==> src/rtl/gpio_link_scheduler.sv <==
// Round-robin scheduler for one shared 128-bit GPIO message link: grants requesters,
// sequences data_ready/done with timeout and idle gap, and captures inbound messages.
module gpio_link_scheduler #(
    parameter int NUM_REQ    = 4,
    parameter int TIMEOUT    = 64,
    parameter int GAP_CYCLES = 2
) (
    input  logic                     clock,
    input  logic                     reset,
    input  logic [NUM_REQ-1:0]       req,
    input  logic [NUM_REQ*128-1:0]   req_msg,
    output logic [NUM_REQ-1:0]       ack,
    output logic [NUM_REQ-1:0]       err,
    output logic                     busy,
    output logic                     link_data_ready,
    output logic [127:0]             link_message_out,
    input  logic                     link_done,
    input  logic                     link_received,
    input  logic [127:0]             link_message_in,
    output logic                     rx_valid,
    input  logic                     rx_ready,
    output logic [127:0]             rx_msg,
    output logic                     rx_overflow
);
    localparam int IDX_W = $clog2(NUM_REQ);
    localparam int CNT_W = $clog2(TIMEOUT + 1);
    localparam int GAP_W = $clog2(GAP_CYCLES + 1);

    typedef enum logic [1:0] {
        S_IDLE = 2'd0,
        S_SEND = 2'd1,
        S_GAP  = 2'd2
    } state_t;

    state_t             r_state;
    state_t             w_state_nxt;
    logic [IDX_W-1:0]   r_last;
    logic [IDX_W-1:0]   w_last_nxt;
    logic [IDX_W-1:0]   r_gnt;
    logic [CNT_W-1:0]   r_cnt;
    logic [CNT_W-1:0]   w_cnt_nxt;
    logic [GAP_W-1:0]   r_gap;
    logic [GAP_W-1:0]   w_gap_nxt;
    logic [NUM_REQ-1:0] r_ack;
    logic [NUM_REQ-1:0] w_ack_nxt;
    logic [NUM_REQ-1:0] r_err;
    logic [NUM_REQ-1:0] w_err_nxt;
    logic [127:0]       r_msg_out;
    logic               w_load;

    logic               w_gnt_any;
    logic [IDX_W-1:0]   w_gnt_idx;
    logic [IDX_W-1:0]   w_cand;
    logic [127:0]       w_sel_msg;

    logic               r_rcv_d;
    logic               w_rx_edge;
    logic               r_rx_valid;
    logic [127:0]       r_rx_msg;
    logic               r_rx_ovf;

    // Search starts just after the last served requester, so it becomes lowest priority.
    always_comb begin
        w_gnt_any = 1'b0;
        w_gnt_idx = '0;
        w_cand    = '0;
        for (int k = 1; k <= NUM_REQ; k++) begin
            w_cand = IDX_W'((int'(r_last) + k) % NUM_REQ);
            if (!w_gnt_any && req[w_cand]) begin
                w_gnt_any = 1'b1;
                w_gnt_idx = w_cand;
            end
        end
    end

    always_comb begin
        w_sel_msg = '0;
        for (int i = 0; i < NUM_REQ; i++) begin
            if (w_gnt_idx == IDX_W'(i)) begin
                w_sel_msg = req_msg[i*128 +: 128];
            end
        end
    end

    always_comb begin
        w_state_nxt = r_state;
        w_last_nxt  = r_last;
        w_cnt_nxt   = r_cnt;
        w_gap_nxt   = r_gap;
        w_ack_nxt   = '0;
        w_err_nxt   = '0;
        w_load      = 1'b0;
        case (r_state)
            S_IDLE: begin
                if (w_gnt_any) begin
                    w_load      = 1'b1;
                    w_cnt_nxt   = '0;
                    w_state_nxt = S_SEND;
                end
            end
            S_SEND: begin
                w_cnt_nxt = r_cnt + CNT_W'(1);
                // done in the final allowed cycle still counts as delivered
                if (link_done) begin
                    w_ack_nxt   = NUM_REQ'(1) << r_gnt;
                    w_last_nxt  = r_gnt;
                    w_gap_nxt   = '0;
                    w_state_nxt = S_GAP;
                end else if (r_cnt == CNT_W'(TIMEOUT - 1)) begin
                    w_err_nxt   = NUM_REQ'(1) << r_gnt;
                    w_last_nxt  = r_gnt;
                    w_gap_nxt   = '0;
                    w_state_nxt = S_GAP;
                end
            end
            S_GAP: begin
                if (r_gap == GAP_W'(GAP_CYCLES - 1)) begin
                    w_state_nxt = S_IDLE;
                end else begin
                    w_gap_nxt = r_gap + GAP_W'(1);
                end
            end
            default: begin
                w_state_nxt = S_IDLE;
            end
        endcase
    end

    always_ff @(posedge clock) begin
        if (reset) begin
            r_state   <= S_IDLE;
            r_last    <= IDX_W'(NUM_REQ - 1);
            r_gnt     <= '0;
            r_cnt     <= '0;
            r_gap     <= '0;
            r_ack     <= '0;
            r_err     <= '0;
            r_msg_out <= '0;
        end else begin
            r_state <= w_state_nxt;
            r_last  <= w_last_nxt;
            r_cnt   <= w_cnt_nxt;
            r_gap   <= w_gap_nxt;
            r_ack   <= w_ack_nxt;
            r_err   <= w_err_nxt;
            if (w_load) begin
                r_gnt     <= w_gnt_idx;
                r_msg_out <= w_sel_msg;
            end
        end
    end

    // Inbound capture runs independently of the transmit sequencing.
    assign w_rx_edge = link_received & ~r_rcv_d;

    always_ff @(posedge clock) begin
        if (reset) begin
            r_rcv_d    <= 1'b0;
            r_rx_valid <= 1'b0;
            r_rx_msg   <= '0;
            r_rx_ovf   <= 1'b0;
        end else begin
            r_rcv_d <= link_received;
            if (w_rx_edge) begin
                if (!r_rx_valid || rx_ready) begin
                    r_rx_msg   <= link_message_in;
                    r_rx_valid <= 1'b1;
                end else begin
                    r_rx_ovf <= 1'b1;
                end
            end else if (rx_ready && r_rx_valid) begin
                r_rx_valid <= 1'b0;
            end
        end
    end

    assign ack              = r_ack;
    assign err              = r_err;
    assign busy             = (r_state != S_IDLE);
    assign link_data_ready  = (r_state == S_SEND);
    assign link_message_out = r_msg_out;
    assign rx_valid         = r_rx_valid;
    assign rx_msg           = r_rx_msg;
    assign rx_overflow      = r_rx_ovf;

    a_single_outcome: assert property (@(posedge clock) disable iff (reset)
        $onehot0(r_ack | r_err));
    a_outcome_in_gap: assert property (@(posedge clock) disable iff (reset)
        ((r_ack | r_err) != '0) |-> (r_state == S_GAP));

endmodule
==> config.mk <==
export PLATFORM = ihp-sg13g2
export DESIGN_NAME = gpio_link_scheduler
export DESIGN_NICKNAME = d
export VERILOG_FILES = /design/src/rtl/gpio_link_scheduler.sv
export SDC_FILE = /design/constraint.sdc
export NUM_CORES = 1
export LEC_CHECK = 0
export ABC_AREA = 1
export BUFFER_PORTS_ARGS = -buffer_cell sg13g2_buf_4
export CORE_AREA = 18 18 294 297
export CTS_BUF_LIST = sg13g2_buf_8
export DETAILED_ROUTE_END_ITERATION = 12
export DIE_AREA = 0 0 312 315
export PLACE_DENSITY = 0.73
export SYNTH_ARGS = -nofsm -noshare
export SYNTH_HDL_FRONTEND = slang
export SYNTH_SLANG_ARGS = --single-unit
==> constraint.sdc <==
create_clock -name clock -period 1.8 [get_ports clock]
set_clock_uncertainty 0.15 [all_clocks]
set_input_delay 0.36 -clock clock [delete_from_list [all_inputs] [get_ports clock]]
set_output_delay 0.36 -clock clock [all_outputs]
set_load 0.05 [all_outputs]
==> ihp-sg13g2_excerpts/config.mk <==
# Some lines of ihp-sg13g2/config.mk
# A value set with ?= is a default, which the design's own settings replace.
export DONT_USE_CELLS += \
sg13g2_lgcp_1 \
sg13g2_sighold \
sg13g2_slgcp_1 \
sg13g2_dfrbp_2
export MIN_ROUTING_LAYER    ?= Metal2
export MAX_ROUTING_LAYER    ?= Metal5
==> ihp-sg13g2_excerpts/tech.lef <==
# Some lines of ihp-sg13g2/lef/sg13g2_tech.lef
LAYER Metal1
  TYPE ROUTING ;
  DIRECTION HORIZONTAL ;
  PITCH 0.42 ;
  WIDTH 0.16 ;
END Metal1
LAYER Metal2
  TYPE ROUTING ;
  DIRECTION VERTICAL ;
  PITCH 0.48 ;
  WIDTH 0.20 ;
END Metal2
LAYER Metal3
  TYPE ROUTING ;
  DIRECTION HORIZONTAL ;
  PITCH 0.42 ;
  WIDTH 0.20 ;
END Metal3
LAYER Metal4
  TYPE ROUTING ;
  DIRECTION VERTICAL ;
  PITCH 0.48 ;
  WIDTH 0.20 ;
END Metal4
LAYER Metal5
  TYPE ROUTING ;
  DIRECTION HORIZONTAL ;
  PITCH 0.42 ;
  WIDTH 0.20 ;
END Metal5
# Some lines of ihp-sg13g2/lef/sg13g2_stdcell.lef
SITE CoreSite
  CLASS CORE ;
  SIZE 0.48 BY 3.78 ;
END CoreSite
==> ihp-sg13g2_excerpts/setRC.tcl <==
# Some lines of ihp-sg13g2/setRC.tcl
# Resistance in kohm and capacitance in pF, per um of wire. Final timing uses extracted values instead.
set_layer_rc -layer Metal2 -resistance 2.53519E-03 -capacitance 1.69121E-04
set_layer_rc -layer Metal3 -resistance 1.54329E-03 -capacitance 1.82832E-04
set_layer_rc -layer Metal4 -resistance 6.31424E-04 -capacitance 1.66454E-04
set_layer_rc -layer Metal5 -resistance 6.84051E-04 -capacitance 8.57431E-05
set_wire_rc -signal -resistance 2.07259E-03 -capacitance 1.73072E-04
set_wire_rc -clock -resistance 2.48603E-03 -capacitance 1.44812E-04
==> ihp-sg13g2_excerpts/cells.lib <==
/* An excerpt, not the whole library; the values are those that the flow read. It holds, for a
   selection of cell families, the type with the most instances after synthesis of the first run.
   Some cells of the worst setup path after layout of the first run are included. Delay tables are
   given for some arcs of that path. Everything else is left out. */
/* ihp-sg13g2/lib/sg13g2_stdcell_typ_1p20V_25C.lib */
library (sg13g2_stdcell_typ_1p20V_25C) {
  delay_model : table_lookup;
  capacitive_load_unit (1,pf);
  leakage_power_unit : "1pW";
  time_unit : "1ns";
  voltage_unit : "1V";
  input_threshold_pct_fall : 50;
  input_threshold_pct_rise : 50;
  nom_temperature : 25;
  nom_voltage : 1.2;
  output_threshold_pct_fall : 50;
  output_threshold_pct_rise : 50;
  slew_lower_threshold_pct_fall : 20;
  slew_lower_threshold_pct_rise : 20;
  slew_upper_threshold_pct_fall : 80;
  slew_upper_threshold_pct_rise : 80;
  operating_conditions (sg13g2_stdcell_typ_1p20V_25C) {
    process : 1;
    temperature : 25;
    voltage : 1.2;
  }
  lu_table_template (TIMING_DELAY_7x7ds1) {
    variable_1 : input_net_transition;
    variable_2 : total_output_net_capacitance;
  }
  cell (sg13g2_a21oi_1) {
    area : 9.072;
    cell_leakage_power : 114.477;
    pin (Y) {
      direction : "output";
      function : "!((A1*A2)+B1)";
    }
    pin (A1) {
      direction : "input";
      capacitance : 0.00301392;
    }
    pin (A2) {
      direction : "input";
      capacitance : 0.00304949;
    }
    pin (B1) {
      direction : "input";
      capacitance : 0.00287829;
    }
  }
  cell (sg13g2_buf_16) {
    area : 45.36;
    pin (X) {
      direction : "output";
      function : "A";
      timing () {
        related_pin : "A";
        timing_sense : positive_unate;
        timing_type : combinational;
        cell_rise (TIMING_DELAY_7x7ds1) {
          index_1 ("0.0186, 0.0966, 0.174, 0.3294, 0.6408, 1.263, 2.5074");
          index_2 ("0.001, 0.3744, 0.624, 1.0368, 1.728, 2.88, 4.8");
          values ( \
            "0.0559696, 0.129942, 0.174003, 0.246122, 0.366899, 0.567565, 0.901839", \
            "0.09361, 0.168776, 0.212744, 0.284899, 0.405533, 0.606663, 0.940961", \
            "0.118026, 0.195208, 0.238981, 0.311206, 0.431669, 0.632459, 0.966917", \
            "0.153532, 0.234971, 0.278392, 0.350112, 0.470125, 0.670778, 1.00496", \
            "0.20233, 0.294003, 0.336776, 0.408536, 0.527923, 0.72739, 1.06152", \
            "0.267844, 0.375442, 0.419163, 0.490642, 0.60992, 0.808407, 1.14129", \
            "0.357741, 0.487835, 0.534002, 0.609052, 0.728364, 0.926306, 1.25873" \
          );
        }
      }
    }
    pin (A) {
      direction : "input";
      capacitance : 0.0170499;
    }
  }
  cell (sg13g2_dfrbpq_1) {
    area : 48.9888;
    cell_leakage_power : 510.516;
    pin (Q) {
      direction : "output";
      function : "IQ";
    }
    pin (CLK) {
      direction : "input";
      capacitance : 0.00276968;
    }
    pin (D) {
      direction : "input";
      capacitance : 0.00141962;
    }
    pin (RESET_B) {
      direction : "input";
      capacitance : 0.00508666;
    }
    ff (IQ,IQN) {
      clear : "RESET_B'";
      clocked_on : "CLK";
      next_state : "D";
    }
  }
  cell (sg13g2_inv_4) {
    area : 10.8864;
    pin (Y) {
      direction : "output";
      function : "!(A)";
      timing () {
        related_pin : "A";
        timing_sense : negative_unate;
        timing_type : combinational;
        cell_rise (TIMING_DELAY_7x7ds1) {
          index_1 ("0.0186, 0.0966, 0.174, 0.3294, 0.6408, 1.263, 2.5074");
          index_2 ("0.001, 0.0936, 0.156, 0.2592, 0.432, 0.72, 1.2");
          values ( \
            "0.01671, 0.0844096, 0.127816, 0.19952, 0.319393, 0.519524, 0.852236", \
            "0.031066, 0.126824, 0.17191, 0.243966, 0.363921, 0.563875, 0.897199", \
            "0.0379709, 0.16034, 0.210845, 0.285806, 0.406411, 0.6062, 0.939507", \
            "0.0459545, 0.212193, 0.275806, 0.363018, 0.491678, 0.694287, 1.02737", \
            "0.0547583, 0.287164, 0.373185, 0.487323, 0.642389, 0.864387, 1.20605", \
            "0.0626853, 0.384039, 0.507319, 0.662527, 0.868879, 1.14411, 1.53181", \
            "0.0663318, 0.503964, 0.678712, 0.903827, 1.19042, 1.56368, 2.05668" \
          );
        }
      }
    }
    pin (A) {
      direction : "input";
      capacitance : 0.0112211;
    }
  }
  cell (sg13g2_nand2_1) {
    area : 7.2576;
    cell_leakage_power : 81.2456;
    pin (Y) {
      direction : "output";
      function : "!(A*B)";
    }
    pin (A) {
      direction : "input";
      capacitance : 0.00288593;
    }
    pin (B) {
      direction : "input";
      capacitance : 0.00297812;
    }
  }
  cell (sg13g2_o21ai_1) {
    area : 9.072;
    cell_leakage_power : 126.64;
    pin (Y) {
      direction : "output";
      function : "!((A1+A2)*B1)";
    }
    pin (A1) {
      direction : "input";
      capacitance : 0.00337155;
    }
    pin (A2) {
      direction : "input";
      capacitance : 0.0033406;
    }
    pin (B1) {
      direction : "input";
      capacitance : 0.00320963;
    }
  }
}
======== Use of the excerpt's cells after synthesis of the first run ========
cells by type
  cell type         count  total area (um^2)
  nand2_1           382    2,772.4
  dfrbpq_1          282    13,814.8
  a21oi_1           242    2,195.4
  o21ai_1           234    2,122.8
  buf_16            11     499.0
  inv_4             2      21.8
  other types (22)  979    8,687.3
  total             2,132  30,113.6

======== Cell delays on the worst setup path of the routed design of the first run ========
Extracted parasitics: loads include the wires, and delays are computed at the effective capacitance, not at the whole load.
start of the path
  path type ............................... flip-flop to flip-flop
  launch clock arrival .................... 0.2975 ns
arcs
  cell type  pins      transitions   wire delay to the input (ns)  input transition (ns)  load capacitance (pF)  cell delay (ns)  arrival at the output (ns)
  dfrbpq_2   CLK to Q  rise to fall  0.0000                        0.0336                 0.0411                 0.2281           0.5256
  inv_4      A to Y    fall to rise  0.0006                        0.0757                 0.0226                 0.0476           0.5738
  buf_2      A to X    rise to rise  0.0001                        0.0387                 0.0092                 0.0782           0.6522
  nand2b_1   B to Y    rise to fall  0.0001                        0.0306                 0.0091                 0.0763           0.7286
  nand2_2    A to Y    fall to rise  0.0001                        0.0649                 0.0148                 0.0556           0.7842
  nor2_1     A to Y    rise to fall  0.0002                        0.0485                 0.0045                 0.0444           0.8288
  o21ai_1    A2 to Y   fall to rise  0.0000                        0.0407                 0.0093                 0.1262           0.9551
  buf_1      A to X    rise to rise  0.0001                        0.1248                 0.0064                 0.1066           1.0618
  nand2_2    A to Y    rise to fall  0.0000                        0.0385                 0.0068                 0.0466           1.1084
  nor2b_2    A to Y    fall to rise  0.0000                        0.0353                 0.0278                 0.1162           1.2246
  buf_8      A to X    rise to rise  0.0006                        0.1294                 0.0637                 0.1283           1.3535
  buf_8      A to X    rise to rise  0.0001                        0.0472                 0.0348                 0.0826           1.4363
  buf_16     A to X    rise to rise  0.0015                        0.0310                 0.0914                 0.0788           1.5166
  buf_1      A to X    rise to rise  0.0026                        0.0359                 0.0136                 0.0941           1.6134
  nand3_1    B to Y    rise to fall  0.0001                        0.0637                 0.0157                 0.1602           1.7736
  nand2_2    B to Y    fall to rise  0.0004                        0.1507                 0.0104                 0.0780           1.8520
  nor3_2     B to Y    rise to fall  0.0001                        0.0564                 0.0117                 0.0536           1.9058
  nor2_1     B to Y    fall to rise  0.0003                        0.0497                 0.0041                 0.0634           1.9694
end of the path
  arrival time ............................ 1.9695 ns
  required time ........................... 1.8210 ns
  path slack .............................. -0.1485 ns

==> qor.csv, run 1 <==
metric,value,unit
die_h,315,um
rsz0062_at_grt,true,
cp.arrival,1.97,ns
clockBufferDepth,3,
grt_overflow,0,
timing.final.crit_share,108,%
fin_nets,4263,
cp_slowest_cell,dfrbpq_2,
violations,negative setup slack,
viasPerCell,5.52,
drc,0,
via_count,20000,
hold_viol,0,
end_kind,register,
synth_top_area_share,45.9,%
drtPass1Iterations,4,
holdBufCountCts,0,
synth_seq_cells,282,
gp_congestion,0.698,
die_w,312,um
cpMostUsedCell,nand2_2,
final_layout_size_suffix_gt1_share,42.7,%
avgRoutedWirePerCell,34.1,um
syn_area_per_cell,14.1,um^2
max_freq,513,MHz
port_buffers,916,
hpwl,105000,um
path_buf_inv,7,
clkLatencyLatePin,0.30,ns
critical_path_required,1.82,ns
place_area,47300,um^2
seq_area_frac_synth,45.9,%
die_area,98300,um^2
critPathKind,register to register,
synth_simple_gate_area_share,28.3,%
critPathMaxFanout,8,
whs,0.0818,ns
drv_slew,0,
synth-compound-area-share,14.5,%
critPathMaxStageDelay,0.23,ns
dp_slack,-0.467,ns
synth_comb_area_leader,simple AND/OR/NAND/NOR gates,
drt-total-wl,123000,um
num_rows,73,
yosys_warnings,1,
cts_tree,done,
hp-class,input pin to register,
ir_drop,12600,uV
synth_mux_area_share,0,%
drv_fanout,0,
area_growth,71.6,%
antenna_found_initial,0,
initial_utilization,39.6,%
grt_max_degree,9,
grt_pass1_vias,20300,
syn-cell-area,30100,um^2
powerDensity,453,nW/um^2
cts_buffers,45,
dp.cells,3528,
antenna_cells,0,
synth_area_leaders,"dfrbpq_1 46%, nand2_1 9.2%, nand3_1 8.3%",
cts_sinks,282,
synth-main-ff-cell,dfrbpq_1,
wl_metal4,5320,um
outcome,finished with violations,
grt_pass1_wl,169000,um
tightest_slew,0.296,ns
drt_iter0_drc,1317,
fin_tns_setup,-11.10,ns
final_cells,3619,
p_leak,2.04,uW
ctsHtreeMaxLevel,3,
ant_nets,0,
synthCells,2132,
fp.coreArea,76000,um^2
worst_slack,-0.149,ns
cts_root_buf,buf_8,
clk_pin_slew,0.03,ns
io_pins,917,
critPathTopFamily,simple AND/OR/NAND/NOR gates,
synth_cell_types,28,
n_tap_cell,0,
synth-xor-area-share,0.0964,%
grtUsageTotal,15.6,%
period_minus_slack,1.95,ns
design_area,51700,um^2
maxSlewHeadroom,88.2,%
post-synth-top-area-cell,dfrbpq_1,
finalSetupViolations,128,
drv_cap,0,
path_cells,inv_4 > buf_2 > nand2b_1 > nand2_2 > nor2_1 > o21ai_1 > buf_1 > nand2_2 > nor2b_2 > buf_8 > buf_8 > buf_16 > buf_1 > nand3_1 > nand2_2 > nor3_2 > nor2_1,
wl_metal3,60200,um
cp-start-kind,register,
wl_metal2,57400,um
[what timing repair did]
action,in CTS,in global routing
pin swaps,46,78
hold endpoints to repair,0,0
setup buffers,21,24
gates cloned,0,0
resized for setup,235,199
endpoints found under the setup margin,128,131
[worst min-delay path: stages]
cell	delay, ns
buf_4	0.06
inv_1	0.05
nor2_1	0.04
[worst paths after layout]
| path | slack (ns) | startpoint | end | depth (start not counted) |
|---|---|---|---|---|
| max | -0.15 | r_last[0]$_SDFFE_PP1P_ | link_message_out[50]$_SDFFE_PP0P_ | 17 |
| min | 0.08 | link_received | r_rcv_d$_SDFF_PP0_ | 3 |
| max reg2reg | -0.15 | r_last[0]$_SDFFE_PP1P_ | link_message_out[50]$_SDFFE_PP0P_ | 17 |
| min reg2reg | 0.13 | r_gap[1]$_SDFFE_PP0P_ | r_gap[1]$_SDFFE_PP0P_ | 2 |
[cell usage after synthesis, types with 2 or more instances]
| cell | count |
|---|---|
| a21oi_1 | 242 |
| nand2_1 | 382 |
| nand2_2 | 63 |
| inv_4 | 2 |
| buf_16 | 11 |
| nor3_2 | 4 |
| buf_8 | 22 |
| nor3_1 | 88 |
| dlygate4sd2_1 | 2 |
| nand4_1 | 2 |
| nor2_2 | 33 |
| dfrbpq_1 | 282 |
| buf_2 | 56 |
| nor2b_2 | 3 |
| a21oi_2 | 3 |
| nand2b_1 | 5 |
| nor2b_1 | 84 |
| inv_1 | 179 |
| buf_4 | 23 |
| buf_1 | 67 |
| o21ai_1 | 234 |
| nand3_1 | 274 |
| nor2_1 | 66 |
[layer usage]
layer / track usage [%] / share of wire [%] / vias to the layer above
Metal4: 0.577 / 4.3 / 26
Metal2: 35.0 / 46 / 9285
Metal3: 27.6 / 49 / 715
Metal1: - / - / 9938
Metal5: 0.0901 / 0.40 / -
[sequential cells by signal, indices dropped and copies added (netlist names)]
register / count
link_message_out: 128
rx_msg: 128
r_cnt: 7
ack: 4
err: 4
r_gap: 2
r_gnt: 2
r_last: 2
r_state: 2
r_rcv_d: 1
rx_overflow: 1
rx_valid: 1
[cells by family after synthesis]
logic type | count (synthesis)
and+or+nand+nor | 1005
other | 1
xor gates and xnor gates | 2
DFF | 282
buffers and inverters | 363
AOI/OAI and AO/OA | 479
[where the power goes]
part	switching [uW]	internal (uW)	total, uW
Clock	1700	2020	3710
Sequential	344	9500	9850
Combinational	5200	4620	9830
Total	7240	16100	23400
[metrics by stage]
stage | total power [uW] | util (%)
floorplan | 14300 | -
global placement | 17900 | 62.2
detailed placement | 18000 | 62.2
CTS | 22400 | 65.9
global route | 24200 | 68.0
finish | 23400 | 68.0
[area by class of cell]
| cell class | instances | area [um^2] |
|---|---|---|
| tie | 282 | 2050 |
| inverter | 182 | 1000 |
| clock inverter | 3 | 21.8 |
| fill | 3680 | 24300 |
| timing repair buffer | 1335 | 19600 |
| clock buffer | 49 | 1160 |
| multi-input combinational | 1486 | 14100 |
| sequential | 282 | 13800 |
[cells in the final DEF, fill, tap and decap left out, types with 3 or more instances in the layout]
| master | count |
|---|---|
| nand2b_1 | 5 |
| nor2b_2 | 23 |
| a21oi_1 | 229 |
| buf_16 | 37 |
| tiehi | 282 |
| nand3_1 | 274 |
| nor2_1 | 55 |
| nand2_2 | 200 |
| nor2_2 | 44 |
| buf_4 | 948 |
| nand2_1 | 245 |
| buf_1 | 196 |
| nor3_2 | 68 |
| a21oi_2 | 16 |
| nor3_1 | 24 |
| buf_2 | 63 |
| inv_4 | 3 |
| nor2b_1 | 64 |
| buf_8 | 140 |
| inv_1 | 181 |
| dfrbpq_1 | 281 |
| o21ai_1 | 234 |
Note: power is estimated with default switching activity, not from simulation.
==> run 2, diff against run 1 <==
==> constraint.sdc (replaced) <==
create_clock -name clock -period 1.8 [get_ports clock]
set_clock_uncertainty 0.15 [all_clocks]
set_input_delay 0.09 -clock clock [delete_from_list [all_inputs] [get_ports clock]]
set_output_delay 0.09 -clock clock [all_outputs]
set_load 0.05 [all_outputs]
==> qor.csv, run 2 (synthesis gave the netlist of run 1 again) <==
metric,value,unit
holdPathStages,5,
maxSlewHeadroom,87.2,%
design_area,62200,um^2
critPathTopFamily,simple AND/OR/NAND/NOR gates,
die_w,312,um
via_count,27800,
grt_pass1_wl,225000,um
tightest_slew,0.320,ns
outcome,finished with violations,
r2r.worst_path.cells,14,
critPathKind,register to register,
path_buf_inv,5,
critPathMaxFanout,8,
grt_overflow,0,
cp-start-kind,register,
grt_pass1_vias,25500,
final_cell_mix,"937 x buf_4, 611 x dlygate4sd3_1, 282 x tiehi",
drt_iter0_drc,3651,
cts_tree,done,
viasPerCell,6.59,
die_area,98300,um^2
fin_nets,4855,
timing.final.crit_share,113,%
clkLatencyLatePin,0.29,ns
max_freq,491,MHz
clk_pin_slew,0.04,ns
register_area,13800,um^2
ir_drop,14600,uV
final_layout_size_suffix_gt1_share,38.9,%
final_core_util,81.8,%
rsz0062_at_grt,true,
critPathMaxStageDelay,0.23,ns
place_area,47000,um^2
violations,negative setup slack,
path_cells,buf_8 > xnor2_1 > nor2_1 > o21ai_1 > nand2_1 > nor2b_2 > buf_8 > buf_16 > buf_16 > buf_1 > nand3_1 > nand2_2 > nor3_2 > nor2b_1,
clockBufferDepth,3,
hpwl,106000,um
area_growth,106,%
grtUsageTotal,20.8,%
drv_fanout,0,
cts_sinks,282,
cts_buffers,45,
cp_slowest_cell,dfrbpq_2,
mostFrequentLayoutCell,buf_4,
critical_path_required,1.80,ns
dp_slack,-0.440,ns
n_tap_cell,0,
whs_endpoint,link_message_out[28]$_SDFFE_PP0P_,
worst_slack,-0.238,ns
fp.coreArea,76000,um^2
gp_congestion,0.705,
ctsHtreeMaxLevel,3,
hp-class,input pin to register,
powerDensity,417,nW/um^2
num_rows,73,
antenna_cells,0,
r2r-start,r_last[0]$_SDFFE_PP1P_,
io_pins,917,
period_minus_slack,2.04,ns
fin_tns_setup,-15.07,ns
fill_cells,2134,
p_leak,1.78,uW
reg2reg_to,link_message_out[61]$_SDFFE_PP0P_,
cp.arrival,2.04,ns
initial_utilization,39.6,%
drtPass1Iterations,5,
min_from,req_msg[156],
avgRoutedWirePerCell,43.4,um
drv_slew,0,
hold_viol,0,
finalSetupViolations,128,
reg2reg_slack,-0.24,ns
die_h,315,um
drc,0,
drv_cap,0,
multi_input_area,14500,um^2
ant_nets,0,
grt_max_degree,9,
cts_root_buf,buf_8,
end_kind,register,
drt-total-wl,183000,um
antenna_found_initial,0,
port_buffers,916,
run 2: how the worst max path moves through the flow:
stage,depth (start not counted),slack [ns],to,start
floorplan,14,0.20,link_message_out[13]$_SDFFE_PP0P_,r_last[0]$_SDFFE_PP1P_
global placement,11,-0.23,link_message_out[41]$_SDFFE_PP0P_,r_last[0]$_SDFFE_PP1P_
detailed placement,14,-0.44,link_message_out[49]$_SDFFE_PP0P_,r_last[0]$_SDFFE_PP1P_
CTS,14,-0.03,link_message_out[41]$_SDFFE_PP0P_,r_last[0]$_SDFFE_PP1P_
global route,12,-0.30,link_message_out[41]$_SDFFE_PP0P_,r_last[0]$_SDFFE_PP1P_
finish,14,-0.24,link_message_out[61]$_SDFFE_PP0P_,r_last[0]$_SDFFE_PP1P_
run 2: layer usage:
layer   wire (um)  GRT usage [%]
Metal2      74100           48.1
Metal3      72900           31.1
Metal4      32200           5.93
Metal5       3780          0.551
run 2: what timing repair did:
item / in CTS / in global routing
pin swaps: 43 / 164
gates resized for setup: 152 / 411
setup buffers: 16 / 48
endpoints found under the setup margin: 128 / 128
hold buffers: 600 / 11
hold endpoints to repair: 268 / 8
run 2: cell type report:
type | instances | area share (%)
Clock buffer | 50 | 1.90
Inverter | 182 | 1.62
Timing Repair Buffer | 1927 | 47.7
Clock inverter | 2 | 0.0204
Tie cell | 282 | 3.29
Multi-Input combinational cell | 1486 | 23.2
Sequential cell | 282 | 22.2
run 2: power by group:
group	internal (uW)	total (uW)	switching [uW]
sequential	9500	9950	452
combinational	5540	12100	6560
clock	2050	3860	1810
total	17100	25900	8820
run 2: metrics by stage:
stage	hold WS, ns	std cells	power [uW]
after detailed placement	0.126	3493	18000
after global routing	-0.00120	4211	26400
after global placement	0.117	3489	17800
after floorplan	0.0316	2413	14300
after CTS	0.0000633	4158	23100
final	0.0403	4211	25900
run 2: worst register-to-register path: cells and delay by family (launching register included):
kind	cells	stage delay, ns
AOI/OAI and AO/OA	1	0.17
DFF	1	0.23
buffers and inverters	5	0.49
and+or+nand+nor	7	0.75
xor gates and xnor gates	1	0.12
==> run 3, diff against run 2 <==
--- a/config.mk
+++ b/config.mk
@@ -7,11 +7,12 @@
 export LEC_CHECK = 0
 export ABC_AREA = 1
 export BUFFER_PORTS_ARGS = -buffer_cell sg13g2_buf_4
-export CORE_AREA = 18 18 294 297
+export CORE_AREA = 18 18 299 302
 export CTS_BUF_LIST = sg13g2_buf_8
 export DETAILED_ROUTE_END_ITERATION = 12
-export DIE_AREA = 0 0 312 315
-export PLACE_DENSITY = 0.73
+export DIE_AREA = 0 0 317 320
+export GPL_TIMING_DRIVEN = 0
+export PLACE_DENSITY = 0.7
 export SYNTH_ARGS = -nofsm -noshare
 export SYNTH_HDL_FRONTEND = slang
 export SYNTH_SLANG_ARGS = --single-unit
==> qor.csv, run 3 (synthesis gave the netlist of run 1 again) <==
metric,value,unit
drt-total-wl,187000,um
dp_slack,-1.52,ns
cts_buffers,45,
num_rows,74,
drt_iter0_drc,3622,
period_minus_slack,2.26,ns
violations,negative setup slack,
final_layout_size_suffix_gt1_share,40.0,%
drc,0,
dp.cells,3495,
gp_congestion,0.675,
rsz0062_at_grt,true,
clk_pin_slew,0.04,ns
final_cell_mix,"947 x buf_4, 618 x dlygate4sd3_1, 282 x tiehi",
fill_cells,2422,
grt_pass1_wl,239000,um
antenna_found_initial,1,
critPathMaxStageDelay,0.23,ns
netSwitchingPower,9250,uW
final_cells,4225,
critPathMaxFanout,8,
worst_slack,-0.457,ns
powerDensity,425,nW/um^2
die_w,317,um
ir_drop,9280,uV
critPathKind,register to register,
drv_fanout,0,
fp.coreArea,78400,um^2
finalSetupViolations,129,
grtUsageTotal,21.8,%
viasPerCell,6.55,
avgRoutedWirePerCell,44.3,um
port_buffers,915,
outcome,finished with violations,
cp.arrival,2.28,ns
via_count,27700,
drv_cap,0,
end_kind,register,
clkLatencyLatePin,0.31,ns
cp_slowest_cell,dfrbpq_2,
hpwl,121000,um
n_tap_cell,0,
fin_nets,4871,
switching_share,34.3,%
comb_power_share,49.0,%
grt_overflow,0,
die_h,320,um
ant_nets,0,
grt_max_degree,9,
hp-class,input pin to register,
hold_viol,0,
cp-start-kind,register,
antenna_cells,0,
path_cells,buf_16 > buf_16 > xor2_1 > nand2_1 > nand2_2 > inv_1 > nand2_1 > nand2_1 > nand2_2 > buf_8 > buf_8 > buf_8 > buf_2 > buf_1 > nand3_1 > nand2_2 > nor3_2 > nor2_1,
p_seq_share,36.6,%
tightest_slew,0.354,ns
drtPass1Iterations,6,
fin_tns_setup,-36.80,ns
drv_slew,0,
whs,0.0295,ns
initial_utilization,38.4,%
maxSlewHeadroom,85.9,%
power_frac_clock,14.4,%
mostFrequentLayoutCell,buf_4,
io_pins,917,
grt_pass1_vias,25600,
ctsHtreeMaxLevel,3,
area_growth,111,%
cellInternalPower,17700,uW
critical_path_required,1.82,ns
timing.final.crit_share,125,%
cts_sinks,282,
clockBufferDepth,3,
max_freq,443,MHz
die_area,101000,um^2
reg2reg_slack,-0.46,ns
p_leak,1.85,uW
cts_root_buf,buf_8,
cts_tree,done,
-- run 3: area by class of cell --
cell class	count	area (um^2)	area share (%)
Timing Repair Buffer	1773	28200	44.4
Multi-Input combinational cell	1486	14600	23.0
Sequential cell	282	13800	21.8
Buffer	170	2720	4.28
Tie cell	282	2050	3.22
Clock buffer	49	1160	1.82
Inverter	182	1000	1.58
Clock inverter	1	18.1	0.0286
-- run 3: worst paths after layout --
| path | start | to | cells past startpoint |
|---|---|---|---|
| min | req_msg[490] | link_message_out[106]$_SDFFE_PP0P_ | 5 |
| max reg2reg | r_last[0]$_SDFFE_PP1P_ | link_message_out[118]$_SDFFE_PP0P_ | 18 |
| max | r_last[0]$_SDFFE_PP1P_ | link_message_out[118]$_SDFFE_PP0P_ | 18 |
| min reg2reg | r_gap[1]$_SDFFE_PP0P_ | r_gap[1]$_SDFFE_PP0P_ | 2 |
-- run 3: critical path, delay by kind of cell (launching register included) --
family,cells,cell delay [ns]
flip-flops,1,0.23
XOR/XNOR,1,0.13
buffers and inverters,8,0.82
AND/OR/NAND/NOR,9,0.79
-- run 3: layer usage --
| layer | GRT usage, % | vias to the layer above | wire [um] |
|---|---|---|---|
| Metal1 | - | 11100 | - |
| Metal2 | 50.4 | 13000 | 78000 |
| Metal3 | 32.1 | 3159 | 73700 |
| Metal4 | 6.63 | 392 | 31700 |
| Metal5 | 0.748 | - | 4040 |
-- run 3: stage by stage --
stage | area (um^2) | util [%] | power, uW
floorplan | 32200 | - | 14300
global placement | 45400 | 57.9 | 17700
detailed placement | 46600 | 59.5 | 18200
CTS | 62400 | 79.6 | 25200
global route | 63500 | 81.0 | 27500
finish | 63500 | 81.0 | 27000
-- run 3: repair_timing --
action,in CTS,in global routing
hold buffers,612,6
endpoints found under the setup margin,132,200
setup buffers,62,20
pin swaps,98,120
resized for setup,594,188
endpoints found under the hold margin,268,4
-- run 3: power by group through the flow --
stage               Combinational (uW)  Sequential (uW)  Clock (uW)
finish                           13200             9880        3880
global route                     13500             9910        4050
CTS                              11700             9810        3750
detailed placement                8360             9890           0
global placement                  7860             9850           0
floorplan                         3260            11100           0
